**config.mk**
```make
export PLATFORM = asap7
export DESIGN_NAME = mac_tx_header_insert
export DESIGN_NICKNAME = d
export VERILOG_FILES = /design/src/rtl/mac_tx_header_insert.sv
export SDC_FILE = /design/constraint.sdc
export NUM_CORES = 1
export LEC_CHECK = 0
export ABC_AREA = 1
export ABC_CLOCK_PERIOD_IN_PS = 860
export BUFFER_PORTS_ARGS = -buffer_cell BUFx2_ASAP7_75t_R
export CAP_MARGIN = 15
export CORE_MARGIN = 1.5
export CORE_UTILIZATION = 36
export CORNER = WC
export DETAILED_ROUTE_END_ITERATION = 10
export PLACE_DENSITY = 0.52
export RECOVER_POWER = 25
export SLEW_MARGIN = 10
export SYNTH_ARGS = -nofsm -noshare
export SYNTH_HDL_FRONTEND = slang
export SYNTH_SLANG_ARGS = --single-unit
```
**constraint.sdc**
```tcl
# times in ps, capacitances in fF
create_clock -name logic_clk -period 860 [get_ports logic_clk]
set_input_delay 172 -clock logic_clk [delete_from_list [all_inputs] [get_ports logic_clk]]
set_output_delay 172 -clock logic_clk [all_outputs]
set_load 2 [all_outputs]
```
**src/rtl/mac_tx_header_insert.sv**
```systemverilog
// rtl/mac_tx_header_insert.sv - Ethernet header insertion with payload length limit (optional MAC_TX_VLAN_EN)
module mac_tx_header_insert #(
  parameter logic [47:0] SRC_MAC     = 48'h00_0A_35_00_01_02,
  parameter int          MAX_PAYLOAD = 1500
) (
  input  logic        logic_clk,
  input  logic        logic_rst_n,
  input  logic [47:0] hdr_dst_mac,
  input  logic [15:0] hdr_eth_type,
`ifdef MAC_TX_VLAN_EN
  input  logic [15:0] hdr_vlan_tci,
`endif
  input  logic        hdr_valid,
  output logic        hdr_ready,
  input  logic [7:0]  s_tdata,
  input  logic        s_tvalid,
  output logic        s_tready,
  input  logic        s_tlast,
  output logic [7:0]  mac_tdata_out,
  output logic        mac_tvalid_out,
  input  logic        mac_tready_in,
  output logic        mac_tlast_out,
  output logic        frame_done,
  output logic        trunc_err
);

`ifdef MAC_TX_VLAN_EN
  localparam logic [4:0] HDR_LAST = 5'd17;
`else
  localparam logic [4:0] HDR_LAST = 5'd13;
`endif
  localparam logic [10:0] PAY_LAST = 11'(MAX_PAYLOAD - 1);

  typedef enum logic [1:0] {
    IDLE    = 2'd0,
    HEADER  = 2'd1,
    PAYLOAD = 2'd2,
    DROP    = 2'd3
  } state_t;

  state_t      r_state;
  state_t      w_state_nxt;
  logic        r_alive;
  logic [47:0] r_dst;
  logic [15:0] r_type;
`ifdef MAC_TX_VLAN_EN
  logic [15:0] r_tci;
`endif
  logic [4:0]  r_hdr_cnt;
  logic [10:0] r_pay_cnt;
  logic [7:0]  r_tdata;
  logic        r_tvalid;
  logic        r_tlast;
  logic        r_frame_done;
  logic        r_trunc;

  logic        w_out_free;
  logic [7:0]  w_hdr_byte;
  logic        w_hdr_ready;
  logic        w_s_tready;
  logic        w_hdr_take;
  logic        w_pay_take;
  logic        w_ld;
  logic [7:0]  w_ld_data;
  logic        w_ld_last;
  logic        w_trunc;
  logic        w_pay_at_max;

  assign w_out_free   = !r_tvalid || mac_tready_in;
  assign w_pay_at_max = (r_pay_cnt == PAY_LAST);

  // Select the header byte addressed by the header counter
  always_comb begin
    w_hdr_byte = 8'h00;
    case (r_hdr_cnt)
      5'd0:  w_hdr_byte = r_dst[47:40];
      5'd1:  w_hdr_byte = r_dst[39:32];
      5'd2:  w_hdr_byte = r_dst[31:24];
      5'd3:  w_hdr_byte = r_dst[23:16];
      5'd4:  w_hdr_byte = r_dst[15:8];
      5'd5:  w_hdr_byte = r_dst[7:0];
      5'd6:  w_hdr_byte = SRC_MAC[47:40];
      5'd7:  w_hdr_byte = SRC_MAC[39:32];
      5'd8:  w_hdr_byte = SRC_MAC[31:24];
      5'd9:  w_hdr_byte = SRC_MAC[23:16];
      5'd10: w_hdr_byte = SRC_MAC[15:8];
      5'd11: w_hdr_byte = SRC_MAC[7:0];
`ifdef MAC_TX_VLAN_EN
      5'd12: w_hdr_byte = 8'h81;
      5'd13: w_hdr_byte = 8'h00;
      5'd14: w_hdr_byte = r_tci[15:8];
      5'd15: w_hdr_byte = r_tci[7:0];
      5'd16: w_hdr_byte = r_type[15:8];
      5'd17: w_hdr_byte = r_type[7:0];
`else
      5'd12: w_hdr_byte = r_type[15:8];
      5'd13: w_hdr_byte = r_type[7:0];
`endif
      default: w_hdr_byte = 8'h00;
    endcase
  end

  // Next-state and handshake/output-load decisions
  always_comb begin
    w_state_nxt = r_state;
    w_hdr_ready = 1'b0;
    w_s_tready  = 1'b0;
    w_hdr_take  = 1'b0;
    w_pay_take  = 1'b0;
    w_ld        = 1'b0;
    w_ld_data   = 8'h00;
    w_ld_last   = 1'b0;
    w_trunc     = 1'b0;
    case (r_state)
      IDLE: begin
        // r_alive keeps hdr_ready low until the first clock after reset release
        w_hdr_ready = r_alive;
        if (hdr_valid && r_alive) begin
          w_hdr_take  = 1'b1;
          w_state_nxt = HEADER;
        end
      end
      HEADER: begin
        if (w_out_free) begin
          w_ld      = 1'b1;
          w_ld_data = w_hdr_byte;
          if (r_hdr_cnt == HDR_LAST) begin
            w_state_nxt = PAYLOAD;
          end
        end
      end
      PAYLOAD: begin
        w_s_tready = w_out_free;
        if (s_tvalid && w_out_free) begin
          w_ld       = 1'b1;
          w_pay_take = 1'b1;
          w_ld_data  = s_tdata;
          w_ld_last  = s_tlast || w_pay_at_max;
          if (s_tlast) begin
            w_state_nxt = IDLE;
          end else if (w_pay_at_max) begin
            w_trunc     = 1'b1;
            w_state_nxt = DROP;
          end
        end
      end
      DROP: begin
        w_s_tready = 1'b1;
        if (s_tvalid && s_tlast) begin
          w_state_nxt = IDLE;
        end
      end
      default: w_state_nxt = IDLE;
    endcase
  end

  // State register and reset-release tracking
  always_ff @(posedge logic_clk or negedge logic_rst_n) begin
    if (!logic_rst_n) begin
      r_state <= IDLE;
      r_alive <= 1'b0;
    end else begin
      r_state <= w_state_nxt;
      r_alive <= 1'b1;
    end
  end

  // Descriptor latch and byte counters
  always_ff @(posedge logic_clk or negedge logic_rst_n) begin
    if (!logic_rst_n) begin
      r_dst     <= 48'h0;
      r_type    <= 16'h0;
`ifdef MAC_TX_VLAN_EN
      r_tci     <= 16'h0;
`endif
      r_hdr_cnt <= 5'd0;
      r_pay_cnt <= 11'd0;
    end else begin
      if (w_hdr_take) begin
        r_dst     <= hdr_dst_mac;
        r_type    <= hdr_eth_type;
`ifdef MAC_TX_VLAN_EN
        r_tci     <= hdr_vlan_tci;
`endif
        r_hdr_cnt <= 5'd0;
      end else if (r_state == HEADER && w_ld) begin
        r_hdr_cnt <= r_hdr_cnt + 5'd1;
        if (r_hdr_cnt == HDR_LAST) begin
          r_pay_cnt <= 11'd0;
        end
      end
      if (w_pay_take) begin
        r_pay_cnt <= r_pay_cnt + 11'd1;
      end
    end
  end

  // Single output register stage; holds while downstream stalls
  always_ff @(posedge logic_clk or negedge logic_rst_n) begin
    if (!logic_rst_n) begin
      r_tdata  <= 8'h00;
      r_tvalid <= 1'b0;
      r_tlast  <= 1'b0;
    end else if (w_ld) begin
      r_tdata  <= w_ld_data;
      r_tvalid <= 1'b1;
      r_tlast  <= w_ld_last;
    end else if (w_out_free) begin
      r_tvalid <= 1'b0;
      r_tlast  <= 1'b0;
    end
  end

  // One-cycle status pulses
  always_ff @(posedge logic_clk or negedge logic_rst_n) begin
    if (!logic_rst_n) begin
      r_frame_done <= 1'b0;
      r_trunc      <= 1'b0;
    end else begin
      r_frame_done <= r_tvalid && mac_tready_in && r_tlast;
      r_trunc      <= w_trunc;
    end
  end

  assign hdr_ready      = w_hdr_ready;
  assign s_tready       = w_s_tready;
  assign mac_tdata_out  = r_tdata;
  assign mac_tvalid_out = r_tvalid;
  assign mac_tlast_out  = r_tlast;
  assign frame_done     = r_frame_done;
  assign trunc_err      = r_trunc;

endmodule
```
==> impl_metrics.env, run 1 <==
export IMPL_clkSinkCount=95
export IMPL_route_antenna_remaining_nets=0
export IMPL_arrival_ps=620
export IMPL_num_nets_final=795
export IMPL_drt_total_wl_mm=1.682
export IMPL_yosysSeqAreaShare_pct=45.08
export IMPL_synth_cells=543
export IMPL_required_ps=926
export IMPL_violations="max-slew violations"
export IMPL_dieArea_sq_um=320.3
export IMPL_startpoint="r_hdr_cnt[2]$_DFFE_PN0P_"
export IMPL_final_setup_worst_slack_ps=305.9
export IMPL_die_x_um=17.90
export IMPL_synthFlopType="DFFASRHQNx1"
export IMPL_cts_root_buffer="BUFx4"
export IMPL_rsz0062_at_grt="false"
export IMPL_hold_viol=0
export IMPL_die_height_um=17.90
export IMPL_slew_violations=61
export IMPL_synth_area_per_cell_sq_um=0.1471
export IMPL_layout_common_cells="NOR2x1 (100), TIEHIx1 (96), DFFASRHQNx1 (95), BUFx2 (94), AO21x1 (70)"
export IMPL_htree_levels=3
export IMPL_worstReg2RegStart="r_hdr_cnt[2]$_DFFE_PN0P_"
export IMPL_p_per_area_mw_per_mm2=5554
export IMPL_worstSetupEndpointType="flip-flop"
export IMPL_skew_ps=7.006
export IMPL_timing_final_crit_share_pct=64.42
export IMPL_synth_top_cells_by_area="DFFASRHQNx1 (45%), NOR2x1 (11%), AO21x1 (7.7%)"
export IMPL_io_buffers=91
export IMPL_place_inst=814
export IMPL_ios=92
export IMPL_grt_max_degree=61
export IMPL_crit_top_cell="NOR2x2"
export IMPL_drcViolationCount=0
export IMPL_syn_cell_area_sq_um=79.88
export IMPL_finalSetupTns_ps=0
export IMPL_layout_commonest_cell="NOR2x1"
export IMPL_place_ws_ps=310.0
export IMPL_ir_worst_vdd_v=0.001711
export IMPL_ctsResizeCount=0
export IMPL_cap_violations=0
export IMPL_reg2reg_slack_ps=306
export IMPL_tightest_slew_ps=414.0
export IMPL_ys_types=39
export IMPL_fill_cells=1155
export IMPL_antennaDiodeCount=0
export IMPL_worstSetupPathType="reg -> reg"
export IMPL_drtIter0Drc=124
export IMPL_viasPerCell=6.166
export IMPL_wl_per_cell_um=2.027
export IMPL_rows=54
export IMPL_grt_pass1_vias=4912
export IMPL_post_dp_hpwl_mm=1.309
export IMPL_core_area_sq_um=216.5
export IMPL_via_count=5118
export IMPL_yosysTopAreaCell="DFFASRHQNx1"
export IMPL_start_util_pct=36.90
export IMPL_critPathMaxStageDelay_ps=181
export IMPL_clk_latency_ps=97
export IMPL_crit_chain="NOR2x2 -> INVx3 -> NOR2x2 -> AO21x1 -> INVx5 -> AOI21x1 -> OAI21x1"
export IMPL_crit_fanout=15
export IMPL_fin_crit_ps=554.1
export IMPL_cts_hold_buf=0
export IMPL_grt_usage_pct=6.529
export IMPL_status="finished with violations"
export IMPL_drive_gt1_share_pct=21.75
export IMPL_async_reset_ff_share_pct=100.0
export IMPL_cp_start_kind="flip-flop"
export IMPL_path_clk_slew_ps=41
export IMPL_min_from="r_pay_cnt[10]$_DFFE_PN0P_"
export IMPL_syn2layout_area_growth_pct=16.72
export IMPL_fmax_mhz=1805
export IMPL_worstHoldPathType="reg -> reg"
export IMPL_grt_pass1_wl_mm=2.667
export IMPL_leakagePower_nw=789.4
export IMPL_instances_no_fill=830
export IMPL_synth_seq_cells=95
export IMPL_yosysWarnings=1
export IMPL_cts_tree="done"
export IMPL_finalCoreUtilization_pct=43.06
export IMPL_cts_buffers=9
export IMPL_synth_top_cell_area_share_pct=45.08
export IMPL_setup_viol=0
export IMPL_dr_pass1_iters=4
export IMPL_postCtsSetupBuffers=0
export IMPL_clockBufferDepth=2
export IMPL_grt_ovfl_total=0
export IMPL_place_congestion=0.5647
export IMPL_maxSlewHeadroom_pct=-29.38
export IMPL_slowest_stage="DFFASRHQNx1"
==> state kept, by name (all words and copies together) (netlist names) <==
name,count
mac_tdata_out,8
trunc_err,1
r_dst,48
r_alive,1
mac_tvalid_out,1
r_pay_cnt,11
mac_tlast_out,1
r_hdr_cnt,5
r_state,2
frame_done,1
r_type,16
==> path summary, 6_finish.rpt <==
kind | end | cells past startpoint
min in group asynchronous | r_pay_cnt[10]$_DFFE_PN0P_ | 1
min reg2reg | r_pay_cnt[10]$_DFFE_PN0P_ | 1
max in group asynchronous | r_type[9]$_DFFE_PN0P_ | 2
max | r_pay_cnt[10]$_DFFE_PN0P_ | 7
min | r_pay_cnt[10]$_DFFE_PN0P_ | 1
max reg2reg | r_pay_cnt[10]$_DFFE_PN0P_ | 7
==> kinds of logic after synthesis <==
group           after synthesis  synth area share, %
compound gates              127                16.92
xor+xnor                      7                1.405
buf+inv                      90                7.392
flops                        95                45.08
other cells                   1              0.05475
simple gates                223                29.15
==> synth_stat cells (5+ instances only) <==
cell and number:
AND2x2 7, AND3x1 9, AO21x1 70, AOI21x1 12, AOI22x1 14, BUFx2 9, BUFx3 9, DFFASRHQNx1 95
INVx1 55, NAND2x1 29, NAND3x1 15, NOR2x1 100, NOR2x2 6, NOR3x1 22, OA21x2 5, OAI21x1 17
OR3x1 24, XOR2x2 6
==> metal layers <==
metal	vias to the layer above	routed length, um	GRT usage (%)
M7	-	0	0
M6	0	0	0
M5	0	73	2.588
M4	58	113	1.905
M3	225	810	12.48
M2	2817	684	15.09
M1	2018	-	-
==> stage by stage <==
stage / power (mW) / hold WS, ps / instance area, sq um
after global placement: 0.4579 / 90.72 / 91.37
after detailed placement: 0.4588 / 92.37 / 91.37
after global routing: 0.5419 / 87.24 / 93.24
final: 0.5178 / 89.96 / 93.24
after floorplan: 0.4309 / 86.32 / 84.04
after CTS: 0.5223 / 91.30 / 93.27
==> cell type report <==
class / count / area (sq um) / area share (%)
clock buffers: 15 / 1.793 / 1.923
clock inverters: 1 / 0.1021 / 0.1095
inverters: 63 / 3.003 / 3.221
multi-input cells: 357 / 37.92 / 40.67
flip-flops and latches: 95 / 36.01 / 38.62
well taps: 108 / 3.149 / 3.378
tie cells: 96 / 4.199 / 4.504
repair buffers: 95 / 7.057 / 7.568
==> worst max-delay path: cells and delay by family, from the launching register on <==
family	cells	cell delay, ps
buf+inv	2	91
simple gates	2	113
compound gates	3	134
flops	1	181
==> power breakdown <==
| group | leakage (nW) | total (mW) | switching [mW] | internal, mW |
|---|---|---|---|---|
| Sequential | 216 | 0.213 | 0.0497 | 0.163 |
| Clock | 32.6 | 0.0636 | 0.0335 | 0.0301 |
| Combinational | 541 | 0.241 | 0.135 | 0.105 |
No activity file was read; power rests on OpenSTA's default activity.
==> run 2: changes to the inputs <==
--- a/config.mk
+++ b/config.mk
@@ -5,15 +5,15 @@
 export SDC_FILE = /design/constraint.sdc
 export NUM_CORES = 1
 export LEC_CHECK = 0
-export ABC_AREA = 1
-export ABC_CLOCK_PERIOD_IN_PS = 860
+export ABC_AREA = 0
+export ABC_CLOCK_PERIOD_IN_PS = 460
 export BUFFER_PORTS_ARGS = -buffer_cell BUFx2_ASAP7_75t_R
 export CAP_MARGIN = 15
 export CORE_MARGIN = 1.5
 export CORE_UTILIZATION = 36
 export CORNER = WC
 export DETAILED_ROUTE_END_ITERATION = 10
-export PLACE_DENSITY = 0.52
+export PLACE_DENSITY = 0.55
 export RECOVER_POWER = 25
 export SLEW_MARGIN = 10
 export SYNTH_ARGS = -nofsm -noshare
==> constraint.sdc (replaced) <==
# times in ps, capacitances in fF
create_clock -name logic_clk -period 460 [get_ports logic_clk]
set_input_delay 92 -clock logic_clk [delete_from_list [all_inputs] [get_ports logic_clk]]
set_output_delay 92 -clock logic_clk [all_outputs]
set_load 2 [all_outputs]
==> run 2 against run 1 <==
Compared with the run above: the flow now finishes without violations; clock power rose by 73%; worst setup slack got worse by 290 ps; routed wire length rose by 3.8%; first-iteration DRC count rose by 1.6%; critical endpoint is now mac_tdata_out[1]$_DFFE_PN0P_; highest routed layer unchanged.
==> impl_metrics.env, run 2 <==
export IMPL_synth_top_cell_area_share_pct=49.00
export IMPL_place_congestion=0.6022
export IMPL_critPathMaxStageDelay_ps=105
export IMPL_cts_buffers=9
export IMPL_rows=52
export IMPL_timing_final_crit_share_pct=97.07
export IMPL_synth_top_cells_by_area="DFFASRHQNx1 (49%), AO21x1 (9.3%), NOR2x1 (7.1%)"
export IMPL_grt_pass1_wl_mm=2.685
export IMPL_wl_per_cell_um=2.145
export IMPL_slew_violations=0
export IMPL_synth_cells=505
export IMPL_antennaDiodeCount=0
export IMPL_tightest_slew_ps=260.5
export IMPL_cts_tree="done"
export IMPL_clkSinkCount=95
export IMPL_drt_total_wl_mm=1.746
export IMPL_crit_chain="BUFx6f -> INVx2 -> OR5x1 -> OAI22x1 -> OR5x1 -> AO222x2"
export IMPL_largest_register="r_dst"
export IMPL_worstSetupEndpointType="flip-flop"
export IMPL_place_inst=794
export IMPL_slowest_stage="DFFASRHQNx1"
export IMPL_async_reset_ff_share_pct=100.0
export IMPL_drcViolationCount=0
export IMPL_cp_start_kind="flip-flop"
export IMPL_worstSetupPathType="reg -> reg"
export IMPL_dieArea_sq_um=298.9
export IMPL_layout_common_cells="BUFx2 (118), TIEHIx1 (96), DFFASRHQNx1 (95), AO21x1 (78), NOR2x1 (60)"
export IMPL_drive_gt1_share_pct=30.14
export IMPL_hold_viol=0
export IMPL_syn2layout_area_growth_pct=21.50
export IMPL_worstHoldPathType="in -> reg"
export IMPL_power_share_clock_pct=12.2
export IMPL_layout_commonest_cell="BUFx2"
export IMPL_synth_commonest_cells="DFFASRHQNx1 (95), AO21x1 (78), NOR2x1 (60)"
export IMPL_required_ps=552
export IMPL_synthMostInstantiatedCell="DFFASRHQNx1"
export IMPL_p_int_uw=563.2
export IMPL_path_clk_slew_ps=43
export IMPL_p_per_area_mw_per_mm2=10100
export IMPL_p_seq_share_pct=41.2
export IMPL_synth_area_per_cell_sq_um=0.1455
export IMPL_synthFlopType="DFFASRHQNx1"
export IMPL_die_x_um=17.29
export IMPL_cts_root_buffer="BUFx4"
export IMPL_ir_worst_vdd_v=0.002420
export IMPL_status="finished clean"
export IMPL_leakagePower_nw=836.5
export IMPL_p_sw_share_pct=37.44
export IMPL_arrival_ps=539
export IMPL_drtIter0Drc=126
export IMPL_yosysWarnings=1
export IMPL_dr_pass1_iters=3
export IMPL_num_nets_final=783
export IMPL_ios=92
export IMPL_io_buffers=91
export IMPL_wl_m4_um=131
export IMPL_clk_latency_ps=97
export IMPL_die_height_um=17.29
export IMPL_wl_m3_um=825
export IMPL_ys_types=34
export IMPL_grt_ovfl_total=0
export IMPL_rsz0062_at_grt="false"
export IMPL_yosysSeqAreaShare_pct=49.00
export IMPL_post_dp_hpwl_mm=1.361
export IMPL_crit_fanout=15
export IMPL_via_count=5444
export IMPL_p_sw_uw=337.6
export IMPL_route_antenna_remaining_nets=0
export IMPL_fin_crit_ps=446.5
export IMPL_reg_largest_list="r_dst x48, r_type x16, r_pay_cnt x11"
export IMPL_fmax_mhz=2239
export IMPL_maxSlewHeadroom_pct=18.61
export IMPL_syn_cell_area_sq_um=73.50
export IMPL_synth_seq_cells=95
export IMPL_grt_pass1_vias=5026
export IMPL_wl_m2_um=720
export IMPL_start_util_pct=36.72
export IMPL_grt_max_degree=36
export IMPL_largest_reg_flops=48
export IMPL_cap_violations=0
export IMPL_skew_ps=7.511
export IMPL_htree_levels=3
export IMPL_instances_no_fill=814
export IMPL_clockBufferDepth=2
export IMPL_core_area_sq_um=200.2
export IMPL_viasPerCell=6.688
export IMPL_grt_usage_pct=7.066
export IMPL_yosysTopAreaCell="DFFASRHQNx1"
export IMPL_crit_top_cell="OR5x1"
export IMPL_finalSetupTns_ps=0
export IMPL_combPwrFrac_pct=46.7
export IMPL_setup_viol=0
-- run 2: changes by cell type after synthesis, moves of 12 or more --
cell,delta
OR4x1,+17
NAND2x1,-15
BUFx2,+14
NOR3x1,-22
NAND3x1,-12
AND2x2,+20
NOR2x1,-40
-- run 2: worst paths after layout --
check	slack, ps	depth (start not counted)	to	start
max	13	6	mac_tdata_out[1]$_DFFE_PN0P_	r_hdr_cnt[3]$_DFFE_PN0P_
min	18	2	r_dst[28]$_DFFE_PN0P_	hdr_dst_mac[28]
max reg2reg	13	6	mac_tdata_out[1]$_DFFE_PN0P_	r_hdr_cnt[3]$_DFFE_PN0P_
min reg2reg	93	1	r_pay_cnt[10]$_DFFE_PN0P_	r_pay_cnt[10]$_DFFE_PN0P_
max in group asynchronous	193	2	r_type[2]$_DFFE_PN0P_	logic_rst_n
min in group asynchronous	39	1	r_dst[39]$_DFFE_PN0P_	logic_rst_n
-- run 2: cell families after synthesis --
kind of cell | Yosys count | synth area share [%]
compound gates | 142 | 20.59
xor+xnor | 3 | 0.6546
buf+inv | 83 | 7.003
flops | 95 | 49.00
other cells | 1 | 0.05951
simple gates | 181 | 22.69
-- run 2: timing repair --
item                                    CTS  global route
gates resized for setup                   0             1
setup buffers                             3             1
cloned                                    0             0
endpoints found under the setup margin    2             3
hold buffers                              0             0
-- run 2: per-stage QoR --
step	util (%)	setup WS, ps	hold slack [ps]	instance area (sq um)	total power, mW
final	44.62	13.46	18.31	89.30	0.9016
after global routing	44.62	0.5402	9.942	89.30	0.9372
after CTS	44.60	2.647	13.36	89.27	0.9031
after detailed placement	43.60	7.119	93.49	87.28	0.7899
after global placement	43.60	10.05	91.21	87.28	0.7873
after floorplan	-	37.62	63.75	77.65	0.7136
-- run 2: area by class of cell --
cell class	count	area, sq um
clock inverter	4	0.3353
inverter	48	2.129
timing repair buffer	129	9.871
fill	1066	110.9
tie	96	4.199
multi-input combinational	326	32.35
sequential	95	36.01
clock buffer	12	1.371
tap	104	3.033
-- run 2: layer usage --
| metal | track usage [%] | share of wire [%] | up-vias |
|---|---|---|---|
| M5 | 2.543 | 3.9 | 0 |
| M4 | 2.050 | 7.5 | 59 |
| M6 | 0 | 0 | 0 |
| M1 | - | - | 2047 |
| M7 | 0 | 0 | - |
| M2 | 16.50 | 41 | 3038 |
| M3 | 13.53 | 47 | 300 |
-- run 2: critical path: cells and delay by family (launching register included) --
kind                   cells  cell delay (ps)
and+or+nand+nor            2              159
buffers and inverters      2               79
DFF                        1              105
AOI/OAI and AO/OA          2               97
-- run 2: power by group through the flow --
stage                     Sequential (mW)  Clock [mW]  Combinational, mW
after floorplan                     0.361           0              0.353
after global placement              0.381           0              0.406
after detailed placement            0.380           0              0.409
after CTS                           0.372       0.112              0.420
after global routing                0.377       0.118              0.442
final                               0.371       0.110              0.421
==> run 3: changes to the inputs <==
--- a/config.mk
+++ b/config.mk
@@ -6,15 +6,15 @@
 export NUM_CORES = 1
 export LEC_CHECK = 0
 export ABC_AREA = 0
-export ABC_CLOCK_PERIOD_IN_PS = 460
+export ABC_CLOCK_PERIOD_IN_PS = 545
 export BUFFER_PORTS_ARGS = -buffer_cell BUFx2_ASAP7_75t_R
 export CAP_MARGIN = 15
 export CORE_MARGIN = 1.5
 export CORE_UTILIZATION = 36
 export CORNER = WC
 export DETAILED_ROUTE_END_ITERATION = 10
-export PLACE_DENSITY = 0.55
-export RECOVER_POWER = 25
+export PLACE_DENSITY = 0.53
+export RECOVER_POWER = 100
 export SLEW_MARGIN = 10
 export SYNTH_ARGS = -nofsm -noshare
 export SYNTH_HDL_FRONTEND = slang
==> constraint.sdc (replaced) <==
# times in ps, capacitances in fF
create_clock -name logic_clk -period 545 [get_ports logic_clk]
set_input_delay 109 -clock logic_clk [delete_from_list [all_inputs] [get_ports logic_clk]]
set_output_delay 109 -clock logic_clk [all_outputs]
set_load 2 [all_outputs]
==> run 3 against run 2 <==
Compared with the run above: the flow now finishes with violations (max-slew violations); cell count fell by 2.3%; power shrank 17%; non-clock buffer count shrank 19; clock power fell by 7%; sequential power decreased by 14%; count of clock-buffer cells in the layout up 3; critical path type unchanged.
==> impl_metrics.env, run 3 (synthesized netlist as in run 2, its figures left out) <==
export IMPL_dr_pass1_iters=4
export IMPL_status="finished with violations"
export IMPL_slew_violations=57
export IMPL_cap_violations=0
export IMPL_fmax_mhz=1956
export IMPL_rows=52
export IMPL_die_x_um=17.29
export IMPL_crit_fanout=15
export IMPL_seqCellArea_sq_um=36.01
export IMPL_ctsResizeCount=0
export IMPL_fin_crit_ps=511.2
export IMPL_wl_m3_um=838
export IMPL_core_area_sq_um=200.2
export IMPL_grt_pass1_vias=4978
export IMPL_wl_m4_um=119
export IMPL_syn2layout_area_growth_pct=19.32
export IMPL_arrival_ps=601
export IMPL_largest_register="r_dst"
export IMPL_hold_viol=0
export IMPL_cts_buffers=9
export IMPL_layout_commonest_cell="BUFx2"
export IMPL_layout_common_cells="BUFx2 (109), TIEHIx1 (96), DFFASRHQNx1 (95), AO21x1 (78), NOR2x1 (60)"
export IMPL_maxSlewHeadroom_pct=-24.38
export IMPL_start_util_pct=36.72
export IMPL_io_buffers=91
export IMPL_wl_per_cell_um=2.187
export IMPL_finalSetupTns_ps=0
export IMPL_p_per_area_mw_per_mm2=8557
export IMPL_highest_layer="M5"
export IMPL_largest_reg_flops=48
export IMPL_drtIter0Drc=152
export IMPL_worstSetupEndpointType="flip-flop"
export IMPL_required_ps=634
export IMPL_finalCoreUtilization_pct=43.82
export IMPL_grt_ovfl_total=0
export IMPL_clk_latency_ps=96
export IMPL_timing_final_crit_share_pct=93.81
export IMPL_htree_levels=3
export IMPL_die_height_um=17.29
export IMPL_grt_usage_pct=7.091
export IMPL_cts_hold_buf=0
export IMPL_startpoint="r_hdr_cnt[3]$_DFFE_PN0P_"
export IMPL_ir_worst_vdd_v=0.001855
export IMPL_via_count=5232
export IMPL_viasPerCell=6.581
export IMPL_postCtsSetupBuffers=0
export IMPL_cts_tree="done"
export IMPL_worstHoldPathType="in -> reg"
export IMPL_min_from="hdr_dst_mac[45]"
export IMPL_grt_pass1_wl_mm=2.684
export IMPL_rsz0062_at_grt="false"
export IMPL_post_dp_hpwl_mm=1.356
export IMPL_reg_largest_list="r_dst x48, r_type x16, r_pay_cnt x11"
export IMPL_num_nets_final=764
export IMPL_leakagePower_nw=804.1
export IMPL_route_antenna_remaining_nets=0
export IMPL_worstSetupPathType="reg -> reg"
export IMPL_grt_max_degree=57
export IMPL_multiInputGateArea_sq_um=32.29
export IMPL_dieArea_sq_um=298.9
export IMPL_drive_gt1_share_pct=27.93
export IMPL_antennaDiodeCount=0
export IMPL_skew_ps=6.984
export IMPL_place_congestion=0.5867
export IMPL_drcViolationCount=0
export IMPL_ios=92
export IMPL_cp_start_kind="flip-flop"
export IMPL_fill_cells=1093
export IMPL_drt_total_wl_mm=1.739
export IMPL_setup_viol=0
export IMPL_worstReg2RegStart="r_hdr_cnt[3]$_DFFE_PN0P_"
export IMPL_wl_m2_um=714
export IMPL_violations="max-slew violations"
export IMPL_cts_root_buffer="BUFx4"
export IMPL_path_clk_slew_ps=43
export IMPL_tightest_slew_ps=398.0
export IMPL_clkSinkCount=95
export IMPL_clockBufferDepth=2
[run 3: cell count changes in the layout (fill, tap and decap cells not counted), moves of 2 or more]
cell    before  now
BUFx2      118  109
BUFx3        6    2
BUFx6f       4    1
BUFx10       1    3
BUFx5        2    0
[run 3: final cells by class]
| class | count | area share, % |
|---|---|---|
| clock buffer | 15 | 2.111 |
| clock inverter | 1 | 0.08313 |
| inverter | 48 | 2.411 |
| multi-input combinational | 326 | 36.82 |
| sequential | 95 | 41.06 |
| tap | 104 | 3.458 |
| tie | 96 | 4.788 |
| timing repair buffer | 110 | 9.260 |
[run 3: final timing paths]
| path | endpoint | slack [ps] | cells after the start |
|---|---|---|---|
| min in group asynchronous | r_dst[47]$_DFFE_PN0P_ | 93 | 1 |
| min reg2reg | r_pay_cnt[10]$_DFFE_PN0P_ | 93 | 1 |
| max in group asynchronous | r_dst[14]$_DFFE_PN0P_ | 197 | 2 |
| min | r_dst[45]$_DFFE_PN0P_ | 35 | 2 |
| max | mac_tdata_out[1]$_DFFE_PN0P_ | 34 | 6 |
| max reg2reg | mac_tdata_out[1]$_DFFE_PN0P_ | 34 | 6 |
[run 3: power breakdown]
group	total, mW	switching [mW]	leakage [nW]	internal [mW]
Combinational	0.330	0.164	554	0.166
Sequential	0.318	0.0616	216	0.257
Clock	0.102	0.0521	33.8	0.0495
Total	0.750	0.277	804	0.472
[run 3: routing by layer]
layer	up-vias	track usage (%)
M5	0	2.490
M4	61	2.024
M1	2009	-
M3	294	14.04
M7	-	0
M2	2868	16.10
M6	0	0
[run 3: stage by stage]
step	power (mW)	instance area, sq um	setup slack [ps]	hold slack [ps]	std cells
3_5_place_dp	0.6543	86.08	57.29	93.69	779
3_3_place_gp	0.6516	86.08	66.98	91.87	779
2_1_floorplan	0.6024	77.65	122.6	80.75	600
6_report	0.7504	87.70	33.76	35.26	795
4_1_cts	0.7556	88.00	54.39	31.78	795
5_1_grt	0.7811	87.70	22.43	26.16	795
[run 3: worst max-delay path: stages (launching register included)]
cell and delay, ps:
DFFASRHQNx1 97, BUFx2 67, INVx1 68, OR5x1 97, OAI22x1 32, OR5x1 76
AO222x2 65
